==> src/rtl/stc_ptr_gen.sv <==
// stc_ptr_gen: walks a sparse A tile row by row and emits 4-lane (row, slot)
// pointer beats for the compressed column slots of each nonzero row.
// Empty rows are skipped one per cycle, and a beat never spans two rows.
module stc_ptr_gen #(
    parameter int M      = 16,
    parameter int K      = 16,
    parameter int DW_COL = 4,
    parameter int DW_PTR = 8,
    parameter int DW_CNT = 5
) (
    input  logic                  clk,
    input  logic                  reset,
    input  logic                  start,
    input  logic [M*DW_CNT-1:0]   nnz_input,
    input  logic                  ptr_ready,
    output logic                  ptr_valid,
    output logic [DW_PTR*4-1:0]   ptrs,
    output logic [3:0]            lane_valid,
    output logic                  busy,
    output logic                  done
);

    typedef enum logic [1:0] {IDLE, SKIP, EMIT, DONE} stateE;

    localparam logic [DW_CNT-1:0] maxCount = DW_CNT'(K);
    localparam logic [DW_COL-1:0] lastRowIdx = DW_COL'(M - 1);

    stateE             state_q, state_d;
    logic [DW_COL-1:0] row_q, row_d;
    logic [DW_CNT-1:0] slot_q, slot_d;
    logic [DW_CNT-1:0] cnt_q [M];

    logic [DW_CNT-1:0] curCount;
    logic [DW_CNT-1:0] slotPlus4;
    logic              onLastRow;

    // Counts above K are meaningless for a K-slot compressed row, so saturate.
    function automatic logic [DW_CNT-1:0] clampCount(input logic [DW_CNT-1:0] c);
        return (c > maxCount) ? maxCount : c;
    endfunction

    assign curCount  = cnt_q[row_q];
    assign slotPlus4 = slot_q + DW_CNT'(4);
    assign onLastRow = (row_q == lastRowIdx);

    // State and walk position registers, cleared by the synchronous reset.
    always_ff @(posedge clk) begin
        if (!reset) begin
            state_q <= IDLE;
            row_q   <= '0;
            slot_q  <= '0;
        end else begin
            state_q <= state_d;
            row_q   <= row_d;
            slot_q  <= slot_d;
        end
    end

    // Snapshot the per-row counts on an accepted start so input changes mid-walk are ignored.
    always_ff @(posedge clk) begin
        if (!reset) begin
            for (int r = 0; r < M; r++) begin
                cnt_q[r] <= '0;
            end
        end else if (state_q == IDLE && start) begin
            for (int r = 0; r < M; r++) begin
                cnt_q[r] <= clampCount(nnz_input[r*DW_CNT +: DW_CNT]);
            end
        end
    end

    // Next-state and next walk position: skip empty rows, step 4 slots per accepted beat.
    always_comb begin
        state_d = state_q;
        row_d   = row_q;
        slot_d  = slot_q;
        case (state_q)
            IDLE: begin
                if (start) begin
                    state_d = SKIP;
                    row_d   = '0;
                    slot_d  = '0;
                end
            end
            SKIP: begin
                if (curCount == '0) begin
                    if (onLastRow) begin
                        state_d = DONE;
                    end else begin
                        row_d = row_q + DW_COL'(1);
                    end
                end else begin
                    state_d = EMIT;
                end
            end
            EMIT: begin
                if (ptr_ready) begin
                    if (slotPlus4 < curCount) begin
                        slot_d = slotPlus4;
                    end else begin
                        slot_d = '0;
                        if (onLastRow) begin
                            state_d = DONE;
                        end else begin
                            row_d   = row_q + DW_COL'(1);
                            state_d = SKIP;
                        end
                    end
                end
            end
            DONE: begin
                state_d = IDLE;
            end
            default: begin
                state_d = IDLE;
            end
        endcase
    end

    // Outputs depend only on registered state, so a stalled beat holds steady by construction.
    always_comb begin
        logic [DW_CNT-1:0] laneSlot;
        laneSlot   = '0;
        ptr_valid  = (state_q == EMIT);
        busy       = (state_q == SKIP) || (state_q == EMIT);
        done       = (state_q == DONE);
        lane_valid = '0;
        ptrs       = '0;
        if (state_q == EMIT) begin
            for (int g = 0; g < 4; g++) begin
                laneSlot = slot_q + DW_CNT'(g);
                if (laneSlot < curCount) begin
                    lane_valid[g]              = 1'b1;
                    ptrs[g*DW_PTR +: DW_PTR]   = DW_PTR'({row_q, laneSlot[DW_COL-1:0]});
                end
            end
        end
    end

endmodule

==> config.mk <==
export PLATFORM = asap7
export DESIGN_NAME = stc_ptr_gen
export DESIGN_NICKNAME = d
export VERILOG_FILES = /design/src/rtl/stc_ptr_gen.sv
export SDC_FILE = /design/constraint.sdc
export NUM_CORES = 1
export LEC_CHECK = 0
export ABC_AREA = 1
export BUFFER_PORTS_ARGS = -buffer_cell BUFx2_ASAP7_75t_R
export CORE_UTILIZATION = 50
export CORNER = WC
export CTS_CLUSTER_SIZE = 10
export DETAILED_ROUTE_END_ITERATION = 10
export PLACE_DENSITY = 0.78
export SETUP_SLACK_MARGIN = 15.0
export SLEW_MARGIN = 20
export SYNTH_ARGS = -nofsm -noshare
export SYNTH_HDL_FRONTEND = slang
export SYNTH_SLANG_ARGS = --single-unit
==> constraint.sdc <==
# times in ps, capacitances in fF
create_clock -name clk -period 580 [get_ports clk]
set_clock_uncertainty 10 [all_clocks]
set_input_delay 29 -clock clk [delete_from_list [all_inputs] [get_ports clk]]
set_output_delay 29 -clock clk [all_outputs]
set_load 3 [all_outputs]
### Yosys cells after proc, flatten, opt, wreduce, memory -nomap -nowiden

Memory sizes are Yosys's and may differ from the RTL's. A register that Yosys moved wholly into a read port is not among the register bits.
Index checks and enable logic that the tools add are counted.

| storage, ports and cells | value |
|---|---|
| register bits | 11 |
| memory bits (writable) | 80 |
| input bits | 84 |
| output and inout bits | 39 |
| memories | 1 |

| cells by class | value |
|---|---|
| add/sub/neg operators | 5 |
| magnitude comparators | 21 |
| equality and inequality tests | 9 |
| mux-type cells | 65 |
| bitwise operators | 16 |
| reductions and logical operators | 9 |

Memories:

| name | depth | width | read ports | clocked after Yosys merged registers in | write ports | RTL line | source |
|---|---|---|---|---|---|---|---|
| cnt_q | 16 | 5 | 1 | 1 | 16 | 31 | `logic [DW_CNT-1:0] cnt_q [M];` |

Operators with widths:

| cell | count |
|---|---|
| 5-bit two-way mux | 35 |
| 5-bit > comparator, second input constant | 16 |
| 32-bit two-way mux | 1 |
| 4-bit two-way mux | 8 |
| 8-bit two-way mux | 4 |
| 5-bit less-than comparator | 5 |
| 1-bit bitwise OR | 16 |
| 2-bit two-way mux | 6 |
| 4-bit one-hot mux with 3 select lines | 1 |
| 5-bit by 2-bit adder with 5-bit output, second input constant | 2 |
| 5-bit one-hot mux with 2 select lines | 1 |
| 1-bit two-way mux | 8 |
| 2-bit != test, second input constant | 4 |
| 2-bit one-hot mux with 4 select lines | 1 |
| 5-bit by 1-bit adder with 5-bit output, second input constant | 1 |
| 5-bit by 3-bit adder with 5-bit output, second input constant | 1 |
| 5-bit zero test | 1 |
| 5-bit AND reduction | 1 |
| 4-bit by 1-bit adder with 4-bit output, second input constant | 1 |
| 2-bit == test, second input constant | 2 |
| 4-bit == test, second input constant | 1 |
| 4-bit AND reduction | 1 |
| 3-bit != test, second input constant | 1 |
| 3-bit AND reduction | 1 |
| 6 further kinds | 6 |

### Depth between registers and ports, before layout

| logic depth | value |
|---|---|
| word-level depth | 7 |
| depth in mapped cells | 15 |

### Least setup slack after synthesis

Ideal clock, no wire load.

| path | value |
|---|---|
| path kind | reg2out |
| from | reg (tool-made name) |
| to | out lane_valid[1] |
| arrival time | 525.5 ps |
| data required time | 541.0 ps |
| slack | 15.5 ps |
| stages on the path, launching flop included | 12 |
| cell sequence | DFFHQNx1 > INVx4 > BUFx12f > AOI21x1 > AOI21x1 > OAI21x1 > NAND2x1 > NAND3x1 > NAND2x2 > NOR2x2 > NAND3x1 > NAND2x1 |

RTL lines:

| element | RTL line | source |
|---|---|---|
| to (decl) | 18 | `output logic [3:0] lane_valid,` |

==> results.md <==
- Crit path max-delay family: simple AND/OR/NAND/NOR gates
- Seq/Total Area, Yosys: between 30% and 40%
- Syn-to-layout area delta: 35.38%
- Synth Instances: a little under 700
- Slew Limit Fails: 0
- CP Capture Type: output pin
- Vias: 7447
- Most used flip-flop cell after synthesis: DFFHQNx1
- CTS tree: built
- GR Layer Usage M3: 24.41%
- Final ANT Viol Nets: 0
- Synth cell types: 32
- Starting Density: a little over 50%
- Total global-route track usage: between 10 and 15%
- First-pass GRT wire length: between 3000 and 4000 um
- Normalized max-slew margin: between 40% and 50%
- Syn Area/Cell: 0.1209 um^2
- GR Util M4: 2.609%
- PortBufs: 118
- Die Ht: 14.87 um
- WP data required: about 540 ps
- Die Wd: between 10 and 15 um
- Wire per inst: around 1.9 um
- Routability Congestion: about 0.60
- Max Cap Viol: 0
- CTS sink count: 93
- YS warnings: 1
- Vias in the first global route: around 7000
- RSZ-0062 raised after global routing: true
- Tot Pwr: ~0.73 mW
- Die ar.: between 200 and 250 um^2
- Total CTS buffers: 9
- Worst-Margin Slew: about 180 ps
- DRT Wirelength: roughly 2100 um
- Setup TNS: -4422 ps
- WS Path Type: flop to output pin
- NumNets Final: between 1000 and 1500
- P per Cell Area: around 6500 nW/um^2
- Max Freq: 1.379 GHz
- Clock transition at path regs: 42 ps
- Largest net degree at the start of global routing: 46
- Clock root buffer: BUFx4
- Row cnt: 47
- Leak: between 1500 and 2000 nW
- Worst skew pair latency: 96 ps
- Setup ws final: -145.0 ps
- Failing checks: setup timing
- Ys async rst share: 0%
- Vias/cell: about 6.7
- Commonest non-fill, non-tap cells in the layout: BUFx2 (351), INVx1 (106), DFFHQNx1 (91), AO32x1 (64), AOI21x1 (61)
- CP bufs+invs: 5
- Top Ports: about 120
- Clk buf depth: 2
- Final Hold Fails: 0
- Max VDD drop: between 2000 and 2500 uV
- Core area: between 150 and 200 um^2
- GRT overflow: 0
- CP max stage delay: approximately 130 ps
- Setup violators final: 45
- # diodes: 0
- Hold WC Path Type: primary input to flop
- Final hold slack: 8.086 ps
- Slowest CP cell: DFFHQNx3
- CTS H-Tree Depth: 3
- Tcrit/Tclk final: 125.0%
- Drt pass-1 iters: 4
- Crit path time final: roughly 720 ps
- Cells along the critical path: BUFx12f > BUFx12f > AO21x1 > OAI21x1 > NAND2x1 > NAND2x2 > INVx2 > NAND2x2 > NAND2x1 > OR2x2 > OA21x2 > BUFx3 > AND2x2 > BUFx6f
- Ratio of cells with drive above 1 in the final layout: 48.82%
- Startpoint types: flop
- Dpl ws: -42.44 ps
- Status: finished, violations left
- M2 GRT Util: between 20 and 25%
- Crit-path max FO: 6
- Initial DRC Count: ~190
- Most common cell after layout, fill and taps aside: BUFx2
- Post-synthesis cell area: just over 80 um^2
- Global-route layer with the greatest usage: M3
- HPWL Detailed: roughly 1300 um
- DRC: 0
- Hold path startpoint: reset
- Synth Register Bits: 93
- Arr. time, crit path: a little under 700 ps
-- registers in the layout, indices dropped and copies added (netlist names), named ones only --
register  flops
row_q         4
cnt_q        80
state_q       2
slot_q        3
-- Yosys cell counts, types with 6 or more instances --
| cell type | n | area share [%] |
|---|---|---|
| INVx1 | 106 | 5.6 |
| AOI21x1 | 61 | 8.6 |
| AND2x2 | 24 | 2.5 |
| AO32x1 | 64 | 9.0 |
| NOR3x1 | 9 | 1.7 |
| OR4x1 | 10 | 1.2 |
| NAND2x2 | 6 | 1.1 |
| NOR2x1 | 34 | 3.6 |
| OA21x2 | 6 | 0.74 |
| AOI211x1 | 11 | 2.3 |
| AO21x1 | 14 | 1.5 |
| DFFHQNx1 | 93 | 33 |
| OR3x1 | 12 | 1.3 |
| NOR2x2 | 8 | 1.4 |
| NAND2x1 | 42 | 4.4 |
| AO22x1 | 16 | 2.5 |
| OAI21x1 | 43 | 6.1 |
| BUFx2 | 91 | 8.0 |
-- final cells by class --
type                    instances  area, um^2
fillers                       678       50.27
repair buffers                416       33.52
clock buffers                  13       1.298
clock inverters                 3      0.2479
well taps                      94       2.741
flip-flops and latches         93       27.16
tie cells                       4      0.1750
inverters                     112       5.205
multi-input cells             372       41.68
repair inverters                1      0.1021
-- tightest hold or removal path: stages --
cell     delay, ps
BUFx2           23
BUFx2           51
OAI21x1         20
AOI21x1         14
-- timing repair --
action | CTS | global route
hold buffers | 176 | 49
setup buffers | 15 | 8
setup endpoints to repair | 45 | 45
gates resized for setup | 39 | 49
gates cloned | 1 | 2
pin swaps | 18 | 11
hold endpoints to repair | 91 | 35
-- routing by layer --
layer	share of wire, %	up-vias	wire length (um)
M7	0	-	0
M6	0	0	0
M5	4.3	0	90
M4	9.3	105	197
M3	53	538	1128
M2	33	3902	697
M1	-	2902	-
-- power by group --
part / internal (mW) / switching, mW / leakage (nW)
Sequential: 0.193 / 0.0215 / 247
Clock: 0.0314 / 0.0499 / 24.4
Combinational: 0.197 / 0.237 / 1240
-- stage by stage --
step	cells	util [%]	area, um^2
detailed placement	842	54.88	89.13
global placement	842	54.88	89.13
floorplan	688	-	82.96
global route	1108	69.05	112.1
CTS	1050	65.18	105.9
finish	1108	69.05	112.1
-- cell families after synthesis --
kind of cell    Yosys count  synth area share, %
other cells               1              0.05281
simple gates            153                18.38
compound gates          216                30.87
xor+xnor                  3               0.5809
buf+inv                 219                17.37
flops                    93                32.74
-- final timing paths --
check / slack, ps / to / depth (start not counted)
max reg2reg: -15 / slot_q[4]$_SDFFE_PN0P_ / 14
min reg2reg: 88 / cnt_q[13][4]$_SDFFCE_PN0P_ / 2
min: 8 / slot_q[2]$_SDFFE_PN0P_ / 4
max: -145 / ptrs[27] / 14
Power figures use the tool's default switching activity.
